==> src/rtl/alu_muldiv.sv <==
`default_nettype none
// ============================================================================
//  Module   : alu_muldiv
//  Purpose  : Multi-cycle execute unit. Single-cycle RV32I integer operations
//             plus an iterative RV32M multiply (radix-2 shift-add) and
//             divide (restoring) datapath, behind a valid/ready handshake.
//             Result and zero flag are registered and held until consumed.
//  Ports    : clk, resetn (sync, active-low)
//             in_valid / in_ready    - request handshake (ready == IDLE)
//             mext, alu_op, sign_op  - operation select
//             srcA, srcB             - operands
//             out_valid / out_ready  - result handshake (valid == DONE)
//             result, zero           - registered outputs
//  Config   : ALU_MULDIV_EN - when defined, builds the MUL/DIV datapath.
//             When undefined, every mext=1 request completes in one cycle
//             with result=0.
//  Revision : 1.0 - initial release
// ============================================================================
module alu_muldiv #(
    parameter int WIDTH = 32
) (
    input  logic             clk,
    input  logic             resetn,
    input  logic             in_valid,
    output logic             in_ready,
    input  logic             mext,
    input  logic [2:0]       alu_op,
    input  logic             sign_op,
    input  logic [WIDTH-1:0] srcA,
    input  logic [WIDTH-1:0] srcB,
    output logic             out_valid,
    input  logic             out_ready,
    output logic [WIDTH-1:0] result,
    output logic             zero
);

    localparam int SHW = $clog2(WIDTH);

    localparam logic [1:0] c_IDLE = 2'd0;
    localparam logic [1:0] c_DONE = 2'd3;
`ifdef ALU_MULDIV_EN
    localparam logic [1:0]     c_MUL      = 2'd1;
    localparam logic [1:0]     c_DIV      = 2'd2;
    localparam logic [SHW-1:0] c_CNT_LOAD = SHW'(WIDTH - 1);
`endif

    logic [1:0]       r_state;
    logic [1:0]       w_state_next;
    logic [WIDTH-1:0] r_result;
    logic             r_zero;
    logic             w_accept;
    logic             w_long;       // accepted op needs the iterative datapath
    logic [WIDTH-1:0] w_quick;      // result of a single-cycle op
    logic [WIDTH-1:0] w_base;
    logic [WIDTH-1:0] w_sra;
    logic [SHW-1:0]   w_shamt;

    assign w_accept  = in_valid && (r_state == c_IDLE);
    assign in_ready  = (r_state == c_IDLE);
    assign out_valid = (r_state == c_DONE);
    assign result    = r_result;
    assign zero      = r_zero;

    // ------------------------------------------------------------------
    // Base integer operations
    // ------------------------------------------------------------------
    assign w_shamt = srcB[SHW-1:0];
    // Kept separate so the arithmetic shift is evaluated in a signed context.
    assign w_sra   = $unsigned($signed(srcA) >>> w_shamt);

    always_comb begin
        w_base = '0;
        case (alu_op)
            3'b000: w_base = sign_op ? (srcA + srcB) : (srcA - srcB);
            3'b001: w_base = srcA << w_shamt;
            3'b010: w_base = {{(WIDTH-1){1'b0}}, ($signed(srcA) < $signed(srcB))};
            3'b011: w_base = {{(WIDTH-1){1'b0}}, (srcA < srcB)};
            3'b100: w_base = srcA ^ srcB;
            3'b101: w_base = sign_op ? w_sra : (srcA >> w_shamt);
            3'b110: w_base = srcA | srcB;
            3'b111: w_base = srcA & srcB;
            default: w_base = '0;
        endcase
    end

`ifdef ALU_MULDIV_EN
    // ------------------------------------------------------------------
    // M-extension: operand signs, magnitudes and divide special cases
    // ------------------------------------------------------------------
    logic             w_a_signed;
    logic             w_b_signed;
    logic             w_a_neg;
    logic             w_b_neg;
    logic [WIDTH-1:0] w_a_mag;
    logic [WIDTH-1:0] w_b_mag;
    logic             w_div_zero;
    logic             w_div_ovf;
    logic             w_div_special;
    logic [WIDTH-1:0] w_special_res;

    always_comb begin
        if (alu_op[2]) begin
            // DIV/REM signed, DIVU/REMU unsigned
            w_a_signed = !alu_op[0];
            w_b_signed = !alu_op[0];
        end else begin
            // MULH: both signed; MULHSU: A only; MUL/MULHU: unsigned
            w_a_signed = alu_op[1] ^ alu_op[0];
            w_b_signed = (alu_op[1:0] == 2'b01);
        end
    end

    assign w_a_neg = w_a_signed & srcA[WIDTH-1];
    assign w_b_neg = w_b_signed & srcB[WIDTH-1];
    assign w_a_mag = w_a_neg ? -srcA : srcA;
    assign w_b_mag = w_b_neg ? -srcB : srcB;

    assign w_div_zero    = (srcB == '0);
    assign w_div_ovf     = !alu_op[0] && (srcA == {1'b1, {(WIDTH-1){1'b0}}}) && (&srcB);
    assign w_div_special = alu_op[2] && (w_div_zero || w_div_ovf);

    always_comb begin
        w_special_res = '0;
        if (w_div_zero) begin
            w_special_res = alu_op[1] ? srcA : '1;
        end else begin
            w_special_res = alu_op[1] ? '0 : srcA;
        end
    end

    assign w_long = mext && !w_div_special;

    always_comb begin
        w_quick = w_base;
        if (mext) begin
            w_quick = w_special_res;
        end
    end

    // ------------------------------------------------------------------
    // Iterative datapath. r_acc holds {product high, multiplier} while
    // multiplying and {partial remainder, dividend/quotient} while dividing.
    // ------------------------------------------------------------------
    logic [2*WIDTH-1:0] r_acc;
    logic [WIDTH-1:0]   r_opnd;     // |A| for multiply, |B| for divide
    logic [1:0]         r_op;
    logic               r_neg_q;    // negate product / quotient
    logic               r_neg_r;    // negate remainder
    logic [SHW-1:0]     r_cnt;

    logic [WIDTH:0]     w_mul_sum;
    logic [2*WIDTH-1:0] w_mul_next;
    logic [2*WIDTH-1:0] w_prod;
    logic [WIDTH-1:0]   w_mul_res;

    assign w_mul_sum  = {1'b0, r_acc[2*WIDTH-1:WIDTH]} + (r_acc[0] ? {1'b0, r_opnd} : '0);
    assign w_mul_next = {w_mul_sum, r_acc[WIDTH-1:1]};
    assign w_prod     = r_neg_q ? -w_mul_next : w_mul_next;
    assign w_mul_res  = (r_op == 2'b00) ? w_prod[WIDTH-1:0] : w_prod[2*WIDTH-1:WIDTH];

    logic [WIDTH:0]     w_div_shift;
    logic               w_div_ge;
    logic [WIDTH-1:0]   w_div_diff;
    logic [2*WIDTH-1:0] w_div_next;
    logic [WIDTH-1:0]   w_quot;
    logic [WIDTH-1:0]   w_rem;
    logic [WIDTH-1:0]   w_div_res;
    logic [WIDTH-1:0]   w_fin_res;

    // Shifted partial remainder is below 2*divisor, so the difference fits
    // in WIDTH bits whenever the subtraction succeeds.
    assign w_div_shift = {r_acc[2*WIDTH-1:WIDTH], r_acc[WIDTH-1]};
    assign w_div_ge    = (w_div_shift >= {1'b0, r_opnd});
    assign w_div_diff  = w_div_shift[WIDTH-1:0] - r_opnd;
    assign w_div_next  = w_div_ge ? {w_div_diff, r_acc[WIDTH-2:0], 1'b1}
                                  : {w_div_shift[WIDTH-1:0], r_acc[WIDTH-2:0], 1'b0};
    assign w_quot      = w_div_next[WIDTH-1:0];
    assign w_rem       = w_div_next[2*WIDTH-1:WIDTH];
    assign w_div_res   = r_op[1] ? (r_neg_r ? -w_rem : w_rem)
                                 : (r_neg_q ? -w_quot : w_quot);
    assign w_fin_res   = (r_state == c_MUL) ? w_mul_res : w_div_res;

    always_ff @(posedge clk) begin
        if (!resetn) begin
            r_cnt <= '0;
        end else if (w_accept && w_long) begin
            r_cnt   <= c_CNT_LOAD;
            r_op    <= alu_op[1:0];
            r_neg_q <= w_a_neg ^ w_b_neg;
            r_neg_r <= w_a_neg;
            if (alu_op[2]) begin
                r_acc  <= {{WIDTH{1'b0}}, w_a_mag};
                r_opnd <= w_b_mag;
            end else begin
                r_acc  <= {{WIDTH{1'b0}}, w_b_mag};
                r_opnd <= w_a_mag;
            end
        end else if (r_state == c_MUL) begin
            r_acc <= w_mul_next;
            r_cnt <= r_cnt - 1'b1;
        end else if (r_state == c_DIV) begin
            r_acc <= w_div_next;
            r_cnt <= r_cnt - 1'b1;
        end
    end
`else
    assign w_long = 1'b0;

    always_comb begin
        w_quick = w_base;
        if (mext) begin
            w_quick = '0;
        end
    end
`endif

    // ------------------------------------------------------------------
    // Control FSM
    // ------------------------------------------------------------------
    always_ff @(posedge clk) begin
        if (!resetn) begin
            r_state <= c_IDLE;
        end else begin
            r_state <= w_state_next;
        end
    end

    always_comb begin
        w_state_next = r_state;
        case (r_state)
            c_IDLE: begin
                if (w_accept) begin
`ifdef ALU_MULDIV_EN
                    if (w_long) begin
                        w_state_next = alu_op[2] ? c_DIV : c_MUL;
                    end else begin
                        w_state_next = c_DONE;
                    end
`else
                    w_state_next = c_DONE;
`endif
                end
            end
`ifdef ALU_MULDIV_EN
            c_MUL, c_DIV: begin
                if (r_cnt == '0) begin
                    w_state_next = c_DONE;
                end
            end
`endif
            c_DONE: begin
                if (out_ready) begin
                    w_state_next = c_IDLE;
                end
            end
            default: w_state_next = c_IDLE;
        endcase
    end

    // ------------------------------------------------------------------
    // Result register: written on single-cycle accept or on the final
    // iteration (with sign correction folded in), otherwise held.
    // ------------------------------------------------------------------
    always_ff @(posedge clk) begin
        if (!resetn) begin
            r_result <= '0;
            r_zero   <= 1'b1;
        end else if (w_accept && !w_long) begin
            r_result <= w_quick;
            r_zero   <= (w_quick == '0);
        end
`ifdef ALU_MULDIV_EN
        else if (((r_state == c_MUL) || (r_state == c_DIV)) && (r_cnt == '0)) begin
            r_result <= w_fin_res;
            r_zero   <= (w_fin_res == '0);
        end
`endif
    end

endmodule
`default_nettype wire
==> config.mk <==
export PLATFORM = ihp-sg13g2
export DESIGN_NAME = alu_muldiv
export DESIGN_NICKNAME = d
export VERILOG_FILES = /design/src/rtl/alu_muldiv.sv
export SDC_FILE = /design/constraint.sdc
export NUM_CORES = 1
export LEC_CHECK = 0
export ABC_AREA = 1
export BUFFER_PORTS_ARGS = -buffer_cell sg13g2_buf_2
export CORE_MARGIN = 35
export CORE_UTILIZATION = 40
export CTS_CLUSTER_DIAMETER = 80
export DETAILED_ROUTE_END_ITERATION = 8
export SLEW_MARGIN = 20
export SYNTH_ARGS = -nofsm -noshare
export SYNTH_HDL_FRONTEND = slang
export SYNTH_SLANG_ARGS = --single-unit
==> constraint.sdc <==
create_clock -name clk -period 2.65 [get_ports clk]
set_input_delay 0 -clock clk [delete_from_list [all_inputs] [get_ports clk]]
set_output_delay 0 -clock clk [all_outputs]
set_load 0.02 [all_outputs]
; Yosys cells after proc, flatten, opt, wreduce, memory -nomap -nowiden
; Cells that the tools add are included.
[word_totals]
ff_bits = 35
input_bits = 73
word_cells = 35
output_inout_bits = 35
[classes]
bitwise = 3
n_eq_ne = 10
mux = 7
n_lt_le_gt_ge = 2
n_addsub = 2
n_shift = 3
reduce_logical = 5
[ops]
columns = operator, count
row1 = $pmux 32 s8, 1
row2 = $mux 32, 3
row3 = $lt 32x32->1, 2
row4 = $add 32x32->32, 1
row5 = $and 32x32->32, 1
row6 = $logic_not 32->1, 1
row7 = $or 32x32->32, 1
row8 = $shl 32x5->32, 1
row9 = $shr 32x5->32, 1
row10 = $sshr 32x5->32, 1
row11 = $sub 32x32->32, 1
row12 = $xor 32x32->32, 1
row13 = $eq 3x3->1 const B, 4
row14 = $eq 3x2->1 const B, 2
row15 = $mux 2, 2
row16 = $ne 2x1->1 const B, 2
row17 = $pmux 2 s2, 1
row18 = $eq 3x1->1 const B, 1
row19 = $logic_not 3->1, 1
row20 = $eq 2x2->1 const B, 1
row21 = $logic_not 2->1, 1
row22 = $reduce_and 2->1, 1
row23 = $logic_and 1x1->1, 1

; Depth between registers and ports, before layout
; Gate-level depths: netlist (run 1).
[logic_depth]
word_depth = 5
ltp_mapped = 51
depth_no_buf = 50

; Worst setup path after synthesis (run 1)
; OpenSTA, ideal clock, no wires.
[synth_timing]
path_kind = in2reg
start = input port srcB[1]
end = register r_zero, in the netlist zero
setup_time_ps = 117
required_time_ps = 2533
n_path_buf = 1
path_slack_ps = 191
arrival_ps = 2342
path_stages = 36
cell_sequence = buf_8 > nor2_1 > o21ai_1 > a21oi_2 > o21ai_1 > a21oi_2 > a21oi_2 > a21oi_2 > o21ai_1 > nand3_1 > nand2b_2 > nand2_2 > nand2b_2 > nand3_1 > o21ai_1 > nand3_1 > nand2b_2 > nand3_1 > nand2_2 > nand2_2 > o21ai_1 > nand2_2 > nand3_1 > nand2_2 > nand2_2 > nor2b_2 > nand2_2 > nor2_2 > nand2_2 > a21oi_2 > nand2_2 > nor2_2 > nand2_2 > nor2_2 > nand3_1 > nand2_1
[synth_via]
elab_chain_cells = 5
elab_cells_between_ends = 15
cone_classes = add/sub (2) / order compare (2) / shift (3) / mux (4) / bitwise (3) / reduce/logical (1)
[synth_lines]
columns = element, line_no
row1 = start: declaration, 30  ; input logic [WIDTH-1:0] srcB,
row2 = "$sub 32x32->32, or another cell as far along", 74  ; 3'b000: w_base = sign_op ? (srcA + srcB) : (srcA - srcB);
row3 = "$mux 32, on equally long branches", "74, 79"
row4 = $pmux 32 s8 (*), 73  ; case (alu_op)
row5 = $mux 32 (*), 211  ; if (mext) begin
row6 = $logic_not 32->1 (*), 270  ; r_zero <= (w_quick == '0);
row7 = end signal: assignment, 270
row8 = end: declaration, 50  ; logic r_zero;
; Every way passes the cells marked *; elsewhere a longest branch is shown, timed or not.
; A chain may end at the register's enable or synchronous reset.

; Final worst setup path (run 1)
[layout_timing]
start = input port srcB[0]
end = register r_zero, in the netlist zero
; The elaborated chain is that of the path after synthesis.

==> key figures, run 1 <==
Worst setup path
  • Setup Crit Path Kind: input port to flip-flop
  • Worst path most repeated cell: buf_1
  • Critical Path Slowest Stage Cell: nor4_1
  • Required @ worst endpoint: 2.71 ns
  • CP peak stage delay: 0.19 ns
  • CP Max Fanout: 8
  • Critical Path AT: 2.90 ns
  • Worst setup EP type: flip-flop
  • CP Launch Type: input port

Routing
  • Detail-routed via count per cell: 5.875
  • Vias: 12.59k
  • Metal3 Wirelength: 24,220 um
  • DRT iter0 DRCs: 936
  • Top sig layer: Metal5
  • Routed Antenna Nets: 0
  • DR pass1 iterations: 5
  • Wire per inst: 24.67 um
  • Metal4 routed WL: 4888 um
  • Metal2 wire length: 23,490 um
  • WL final: 52,870 um
  • Residual DRC count: 0

Place
  • DPL Wire Length: 45,440 um
  • Placed Cells: 2,067
  • DP Worst Slack: -0.4017 ns
  • Gpl congestion: 0.5545
  • PortBufs: 107

STA
  • Post-Route Setup TNS: -0.4899 ns
  • Hold Vio Cnt, Final: 0
  • Relative slew margins: 84.31%
  • Fin crit share: 107.4%
  • Final Slew Violations: 0
  • Max-fanout violation count: 0
  • # setup viols final: 7
  • Worst-Margin Slew: 0.3933 ns
  • Unrepaired setup endpoints after global routing: yes
  • Tmin final: 2.845 ns
  • Post-route setup slack: -0.1954 ns
  • Skew final: 0.001427 ns
  • Fmax: 0.3514 GHz

Finish
  • Commonest non-fill, non-tap cell in the layout: buf_1
  • Layout area overhead: 32.69%
  • Nets: 2,212
  • Finished Layout Cells: 2,143
  • Number of diodes: 0
  • Final core occ: 54.31%
  • Fill cells: 2,367
  • Layout cell share with drive strength beyond 1: 14.37%
  • Commonest non-fill, non-tap cells in the layout: buf_1 (493), nand2_1 (271), a21oi_1 (215), nor2_1 (167), inv_1 (163)

CTS
  • Clk buf depth: 2
  • TritonCTS Buffers: 9
  • H-tree levels: 3
  • # hold bufs at CTS: 0
  • Clock slew at reported path FFs: 0.03 ns
  • CTS Sinks: 34
  • CTS tree: done
  • Root buf cell: buf_8
  • Worst skew pair latency: 0.17 ns

Outcome
  • Failing checks: negative setup slack
  • Status: complete, but fails checks

Power
  • Pint: 1.508 mW
  • Combinational share of power: 52.3%
  • Switching portion of total power: 38.01%
  • Pwr/cell area: 123.2 nW/um2
  • Flop pwr share: 31.0%
  • NetSw: 0.9251 mW
  • Leak: 1102 nW
  • VDD IR-drop max: 3.752 mV
  • Clock power frac: 16.7%
  • Pwr Total: 2.434 mW

Floorplan
  • Tapcells: 0
  • Rows: 50
  • Die height: 262.9 um
  • IO Count: 108
  • Die Area: 69,140 um2
  • Die width: 262.9 um
  • Starting Density: 40.93%
  • CORE AREA: 36,380 um2

Synthesis
  • Yosys warnings: 1
  • Synthesized area per cell: 9.601 um2
  • Cell variety after synth: 34
  • Sequential area share after synthesis: 11.19%
  • Biggest area consumer among synthesized cells: nand2_1
  • Synthesis-stage register bit count: 34
  • Synth area leaders: nand2_1 (14%), a21oi_1 (14%), dfrbpq_1 (11%), o21ai_1 (9.1%), nor2_1 (8.3%)
  • Most used DFF post-synth: dfrbpq_1
  • Synth Cell Area: 14,890 um2
  • Cells after Synth: 1,551
  • Yosys top cell area share: 14.23%

GRT
  • Initial antenna violation count: 0
  • Grt ovf: 0
  • Vias in the first global route: 12.12k
  • GR Util All Layers: 9.778%
  • Largest net degree at the start of global routing: 9
  • First-pass GRT wire length: 79,720 um

Worst hold path
  • Hold Path Class: input port to flip-flop

Flow run
  • Max Cap Violations: 0
[cell families after synthesis]
group | after synthesis | share of synthesized area, %
mux | 30 | 3.656
buf+inv | 276 | 13.54
simple gates | 763 | 42.50
compound gates | 444 | 28.78
flops | 34 | 11.19
other cells | 1 | 0.04874
xor+xnor | 3 | 0.2925
[area by class of cell]
class	count	area, um2	share of cell area (%)
clock buffers	9	212.3	1.074
clock inverters	6	32.66	0.1653
inverters	166	923.5	4.674
multi-input cells	1240	11350	57.47
flip-flops and latches	34	1666	8.430
tie cells	34	246.8	1.249
repair buffers	654	5323	26.94
[registers in the layout, indices dropped and copies added, names as in the netlist]
signal   count
r_state      1
result      32
zero         1
[metrics by stage]
stage | cell area [um2] | hold WS [ns]
finish | 19760 | 0.03040
CTS | 19560 | 0.01990
global route | 19760 | 0.02908
global placement | 18770 | 0.1952
floorplan | 15130 | 0.1309
detailed placement | 18770 | 0.2019
[synthesized netlist by cell type (6+ instances only)]
cell type  count
mux2_1        30
nor2b_1       25
nor2_2         8
nand2b_1      54
a21oi_1      225
a22oi_1       24
buf_2         17
a221oi_1      19
nor4_1         9
a21oi_2        8
nand2_2       71
nor3_1        16
buf_1         66
dfrbpq_1      34
nand2_1      292
buf_8          8
o21ai_1      150
nand4_1        6
nand3_1       91
nand3b_1       7
inv_1        160
a21o_1        17
nor2_1       170
buf_4         19
[per-layer routing]
| metal | track usage, % | vias to the layer above |
|---|---|---|
| Metal1 | - | 6270 |
| Metal5 | 0.1044 | - |
| Metal3 | 16.37 | 715 |
| Metal4 | 0.4488 | 24 |
| Metal2 | 22.82 | 5582 |
[power groups by stage]
stage	sequential [mW]	combinational (mW)	clock, mW
after detailed placement	0.760	1.17	0
after global routing	0.757	1.39	0.438
after CTS	0.755	1.22	0.414
after global placement	0.760	1.15	0
after floorplan	0.780	0.681	0
final	0.754	1.27	0.407
[critical path: cells and delay by family]
kind | cells | cell delay (ns)
buffers and inverters | 20 | 1.36
AND/OR/NAND/NOR | 15 | 0.95
AO/OA/AOI/OAI | 7 | 0.57
[what timing repair did]
item | CTS | global route
setup buffers | 47 | 19
pin swaps | 24 | 26
resized for setup | 32 | 26
endpoints found under the hold margin | 0 | 0
setup endpoints to repair | 9 | 13
[final timing paths]
path / end / start / slack, ns / cells past startpoint
worst max-delay path: zero / srcB[0] / -0.20 / 42
worst min register to register: r_state[0] / r_state[0] / 0.33 / 2
worst max register to register: zero / r_state[0] / 0.35 / 27
worst min-delay path: result[17] / resetn / 0.03 / 3
Power figures use the tool's default switching activity.
==> run 2, diff against run 1 <==
- SKIP_CTS_REPAIR_TIMING: unset -> 1
- clock period: 2.65 -> 3.16 ns (I/O delays scaled with it)
==> key figures, run 2 (synthesis results as in run 1) <==
Worst setup path
  • CP Max Fanout: 6 (was 8)
  • Worst path most repeated cell: nand2_2 (was buf_1)
  • Worst setup EP type: flip-flop (unchanged)
  • Required @ worst endpoint: 3.21 ns (was 2.71 ns)
  • CP Launch Type: input port (unchanged)
  • CP peak stage delay: 0.16 ns (was 0.19 ns)
  • Critical Path Slowest Stage Cell: o21ai_1 (was nor4_1)
  • Setup Crit Path Kind: input port to flip-flop (unchanged)
  • Critical Path AT: 2.93 ns (was 2.90 ns)

Power
  • Combinational share of power: 47.2% (was 52.3%)
  • Leak: 1267 nW (was 1102 nW)
  • VDD IR-drop max: 4.415 mV (was 3.752 mV)
  • Pint: 1.140 mW (was 1.508 mW)
  • NetSw: 0.7043 mW (was 0.9251 mW)
  • Clock power frac: 18.5% (was 16.7%)
  • Pwr/cell area: 111.7 nW/um2 (was 123.2 nW/um2)
  • Flop pwr share: 34.3% (was 31.0%)
  • Switching portion of total power: 38.16% (was 38.01%)

STA
  • Worst-Margin Slew: 0.5979 ns (was 0.3933 ns)
  • Post-Route Setup TNS: 0 ns (was -0.4899 ns)
  • Fmax: 0.3479 GHz
  • Relative slew margins: 76.15% (was 84.31%)
  • Max-fanout violation count: 0 (unchanged)
  • Unrepaired setup endpoints after global routing: no (was yes)
  • Min Hold Slack: 0.03864 ns (was 0.03040 ns)
  • Hold Vio Cnt, Final: 0 (unchanged)
  • Fin crit share: 90.97%
  • Post-route setup slack: 0.2854 ns (was -0.1954 ns)
  • Final Slew Violations: 0 (unchanged)
  • # setup viols final: 0 (was 7)
  • Tmin final: 2.875 ns
  • Skew final: 0.001352 ns (was 0.001427 ns)

Floorplan
  • Die Area: 69,140 um2 (unchanged)
  • Die height: 262.9 um (unchanged)
  • IO Count: 108 (unchanged)
  • Tapcells: 0 (unchanged)
  • CORE AREA: 36,380 um2 (unchanged)
  • Die width: 262.9 um (unchanged)
  • Starting Density: 40.93% (unchanged)
  • Rows: 50 (unchanged)

CTS
  • Worst skew pair latency: 0.17 ns (about the same)
  • CTS Sinks: 34 (unchanged)
  • CTS tree: done (unchanged)
  • TritonCTS Buffers: 9 (unchanged)
  • Root buf cell: buf_8 (unchanged)
  • Clk buf depth: 2 (unchanged)
  • H-tree levels: 3 (unchanged)
  • Clock slew at reported path FFs: 0.03 ns (about the same)

Routing
  • Wire per inst: 27.34 um (was 24.67 um)
  • Detail-routed via count per cell: 6.372 (was 5.875)
  • Routed Antenna Nets: 0 (unchanged)
  • Vias: 11.15k (was 12.59k)
  • DR pass1 iterations: 5 (unchanged)
  • Residual DRC count: 0 (unchanged)
  • DRT iter0 DRCs: 809 (was 936)
  • WL final: 47,840 um (was 52,870 um)

Finish
  • Commonest non-fill, non-tap cell in the layout: nand2_1 (was buf_1)
  • Nets: 1,819 (was 2,212)
  • Commonest non-fill, non-tap cells in the layout: nand2_1 (289), a21oi_1 (224), inv_1 (165), nor2_1 (165), o21ai_1 (150) (was buf_1 (493), nand2_1 (271), a21oi_1 (215), nor2_1 (167), inv_1 (163))
  • Layout area overhead: 10.98% (was 32.69%)
  • Number of diodes: 0 (unchanged)
  • Fill cells: 2,519 (was 2,367)
  • Layout cell share with drive strength beyond 1: 14.29% (was 14.37%)
  • Max reg flops: 32 (unchanged)
  • Post-route cell area: 16,530 um2 (was 19,760 um2)

GRT
  • Grt ovf: 0 (unchanged)
  • Vias in the first global route: 10.69k (was 12.12k)
  • GR Util All Layers: 8.818% (was 9.778%)
  • Metal4 Use GR: 0.2152% (was 0.4488%)
  • Top Usage Layer GRT: Metal2 (unchanged)
  • Initial antenna violation count: 0 (unchanged)
  • Largest net degree at the start of global routing: 9 (unchanged)
  • Grt Metal2 use: 19.93% (was 22.82%)
  • Metal3 Usage GRT: 15.53% (was 16.37%)
  • First-pass GRT wire length: 71,760 um (was 79,720 um)

Outcome
  • Status: finished, final reports clean (was complete, but fails checks)

Place
  • DP Worst Slack: 0.05312 ns (was -0.4017 ns)
  • PortBufs: 107 (unchanged)
  • DPL Wire Length: 41,910 um (was 45,440 um)
  • Placed instance area: 16,080 um2 (was 18,770 um2)
  • Gpl congestion: 0.6142 (was 0.5545)

Flow run
  • Max Cap Violations: 0 (unchanged)

Worst hold path
  • Hold Path Class: input port to flip-flop (unchanged)
## run 2: power groups by stage
stage / Sequential (mW) / Clock [mW] / Combinational, mW
after global routing: 0.636 / 0.366 / 0.958
after CTS: 0.633 / 0.348 / 0.838
after floorplan: 0.654 / 0 / 0.571
final: 0.633 / 0.342 / 0.871
after global placement: 0.638 / 0 / 0.829
after detailed placement: 0.638 / 0 / 0.835
## run 2: metrics by stage
| stage | utilization, % | instances | power (mW) |
|---|---|---|---|
| after global placement | 44.20 | 1723 | 1.466 |
| after global routing | 45.43 | 1750 | 1.960 |
| after CTS | 44.87 | 1738 | 1.820 |
| final | 45.43 | 1750 | 1.846 |
| after detailed placement | 44.20 | 1723 | 1.472 |
| after floorplan | - | 1584 | 1.225 |
## run 2: cell type report
cell class	instances	area [um2]	area share, %
timing repair buffer	261	2194	13.27
clock inverter	6	32.66	0.1976
tie	34	246.8	1.493
inverter	166	919.9	5.567
sequential	34	1666	10.08
multi-input combinational	1240	11250	68.10
clock buffer	9	212.3	1.285
## run 2: critical path, delay by kind of cell
| family | cells | cell delay (ns) |
|---|---|---|
| buffers and inverters | 1 | 0.12 |
| AO/OA/AOI/OAI | 10 | 1.16 |
| AND/OR/NAND/NOR | 25 | 1.62 |
## run 2: path summary, 6_finish.rpt
check / startpoint / endpoint / slack (ns) / cells after the start
max: srcB[1] / zero / 0.29 / 36
min: resetn / result[10] / 0.04 / 3
max reg2reg: r_state[0] / zero / 0.83 / 27
min reg2reg: r_state[0] / r_state[0] / 0.32 / 2
## run 2: metal layers
layer	vias up	wire length, um
Metal5	-	185
Metal2	5115	21310
Metal3	516	22950
Metal4	25	3395
Metal1	5495	-
==> run 3, diff against run 2 <==
--- a/config.mk
+++ b/config.mk
@@ -8,8 +8,9 @@
 export ABC_AREA = 1
 export BUFFER_PORTS_ARGS = -buffer_cell sg13g2_buf_2
-export CORE_MARGIN = 35
+export CORE_MARGIN = 20
 export CORE_UTILIZATION = 40
 export CTS_CLUSTER_DIAMETER = 80
 export DETAILED_ROUTE_END_ITERATION = 8
+export GPL_ROUTABILITY_DRIVEN = 0
 export SKIP_CTS_REPAIR_TIMING = 1
 export SLEW_MARGIN = 20
==> constraint.sdc (replaced) <==
create_clock -name clk -period 3.16 [get_ports clk]
set_input_delay 0 -clock clk [delete_from_list [all_inputs] [get_ports clk]]
set_output_delay 0 -clock clk [all_outputs]
set_load 0.01 [all_outputs]
==> key figures, run 3 (synthesis results as in run 1) <==
CTS
  • Clock slew at reported path FFs: 0.02 ns (was 0.03 ns)
  • TritonCTS Buffers: 9 (unchanged)
  • Worst skew pair latency: 0.17 ns (about the same)
  • Root buf cell: buf_8 (unchanged)
  • CTS Sinks: 34 (unchanged)
  • H-tree levels: 3 (unchanged)
  • CTS tree: done (unchanged)
  • Clk buf depth: 2 (unchanged)

Routing
  • Vias: 11.07k (was 11.15k)
  • DRT iter0 DRCs: 774 (was 809)
  • Wire per inst: 26.57 um (was 27.34 um)
  • DR pass1 iterations: 5 (unchanged)
  • Detail-routed via count per cell: 6.354 (was 6.372)
  • Routed Antenna Nets: 0 (unchanged)
  • Residual DRC count: 0 (unchanged)
  • WL final: 46,290 um (was 47,840 um)

Worst setup path
  • Required @ worst endpoint: 3.21 ns (about the same)
  • Setup Crit Path Kind: input port to flip-flop (unchanged)
  • CP Launch Type: input port (unchanged)
  • Worst setup EP type: flip-flop (unchanged)
  • Critical Path AT: 2.96 ns (was 2.93 ns)
  • Critical Path Slowest Stage Cell: buf_1 (was o21ai_1)
  • CP Max Fanout: 8 (was 6)
  • CP peak stage delay: 0.17 ns (was 0.16 ns)
  • Worst path most repeated cell: nand2_1 (was nand2_2)

GRT
  • Metal3 Usage GRT: 19.12% (was 15.53%)
  • Largest net degree at the start of global routing: 9 (unchanged)
  • Initial antenna violation count: 0 (unchanged)
  • First-pass GRT wire length: 69,100 um (was 71,760 um)
  • Top Usage Layer GRT: Metal2 (unchanged)
  • Grt Metal2 use: 24.29% (was 19.93%)
  • Vias in the first global route: 10.60k (was 10.69k)
  • Grt ovf: 0 (unchanged)
  • GR Util All Layers: 10.82% (was 8.818%)
  • Metal4 Use GR: 0.4175% (was 0.2152%)

STA
  • # setup viols final: 0 (unchanged)
  • Max-fanout violation count: 0 (unchanged)
  • Tmin final: 2.907 ns (was 2.875 ns)
  • Worst-Margin Slew: 0.4693 ns (was 0.5979 ns)
  • Hold Vio Cnt, Final: 0 (unchanged)
  • Relative slew margins: 81.28% (was 76.15%)
  • Skew final: 0.003310 ns (was 0.001352 ns)
  • Fin crit share: 92.01% (was 90.97%)
  • Post-route setup slack: 0.2526 ns (was 0.2854 ns)
  • Final Slew Violations: 0 (unchanged)
  • Fmax: 0.3440 GHz (was 0.3479 GHz)
  • Min Hold Slack: 0.02842 ns (was 0.03864 ns)

Floorplan
  • IO Count: 108 (unchanged)
  • Die width: 232.9 um (was 262.9 um)
  • Rows: 50 (unchanged)
  • Die height: 232.9 um (was 262.9 um)
  • Starting Density: 40.93% (unchanged)
  • CORE AREA: 36,380 um2 (unchanged)
  • Tapcells: 0 (unchanged)
  • Die Area: 54,260 um2 (was 69,140 um2)

Finish
  • Number of diodes: 0 (unchanged)
  • Commonest non-fill, non-tap cell in the layout: nand2_1 (unchanged)
  • Commonest non-fill, non-tap cells in the layout: nand2_1 (289), a21oi_1 (220), nor2_1 (169), inv_1 (164), o21ai_1 (150) (was nand2_1 (289), a21oi_1 (224), inv_1 (165), nor2_1 (165), o21ai_1 (150))
  • Area of the multi-input gates: 11,260 um2 (was 11,250 um2)
  • Finished Layout Cells: 1,742 (was 1,750)
  • Reg area: 1666 um2 (unchanged)
  • Max reg flops: 32 (unchanged)
  • Layout area overhead: 10.78% (was 10.98%)
  • Final core occ: 45.35% (was 45.43%)
  • Fill cells: 2,504 (was 2,519)
  • Layout cell share with drive strength beyond 1: 14.64% (was 14.29%)
  • Nets: 1,811 (was 1,819)

Place
  • PortBufs: 107 (unchanged)
  • DP Worst Slack: 0.03091 ns (was 0.05312 ns)
  • DPL Wire Length: 40,050 um (was 41,910 um)
  • Placed Cells: 1,718 (was 1,723)

Power
  • VDD IR-drop max: 4.805 mV (was 4.415 mV)
  • Pwr/cell area: 111.0 nW/um2 (was 111.7 nW/um2)
  • Pwr Total: 1.831 mW (was 1.846 mW)
  • Leak: 1274 nW (was 1267 nW)

Worst hold path
  • Hold Path Class: input port to flip-flop (unchanged)

Flow run
  • Max Cap Violations: 0 (unchanged)

Outcome
  • Status: finished, final reports clean (unchanged)
## run 3: worst max-delay path: cells and delay by family
family                 cells  cell delay [ns]
AOI/OAI and AO/OA          5             0.42
and+or+nand+nor           28             2.00
buffers and inverters      4             0.50
## run 3: routing by layer
layer   part of all wire (%)  wire [um]
Metal4                   7.1       3276
Metal5                  0.43        200
Metal3                    48      22270
Metal2                    44      20540
## run 3: through the flow
step / setup TNS (ns) / instance area (um2)
2_1_floorplan: 0 / 15130
3_3_place_gp: 0 / 16100
3_5_place_dp: 0 / 16100
4_1_cts: 0 / 16340
5_1_grt: -0.01091 / 16500
6_report: 0 / 16500
## run 3: cell type report
cell class,instances,area share (%)
flip-flops and latches,34,10.10
multi-input cells,1240,68.25
clock inverters,6,0.1980
repair buffers,253,13.09
tie cells,34,1.496
inverters,166,5.587
clock buffers,9,1.287
## run 3: path summary, 6_finish.rpt
| path | endpoint | depth (start not counted) | slack, ns | start |
|---|---|---|---|---|
| max reg2reg | zero | 27 | 0.87 | r_state[0] |
| min reg2reg | r_state[0] | 2 | 0.31 | r_state[0] |
| max | zero | 37 | 0.25 | srcB[2] |
| min | r_state[0] | 3 | 0.03 | out_ready |
## run 3: power by group
part | internal, mW | switching [mW] | total (mW)
clock network | 0.214 | 0.124 | 0.339
registers | 0.622 | 0.0112 | 0.633
logic | 0.303 | 0.556 | 0.859
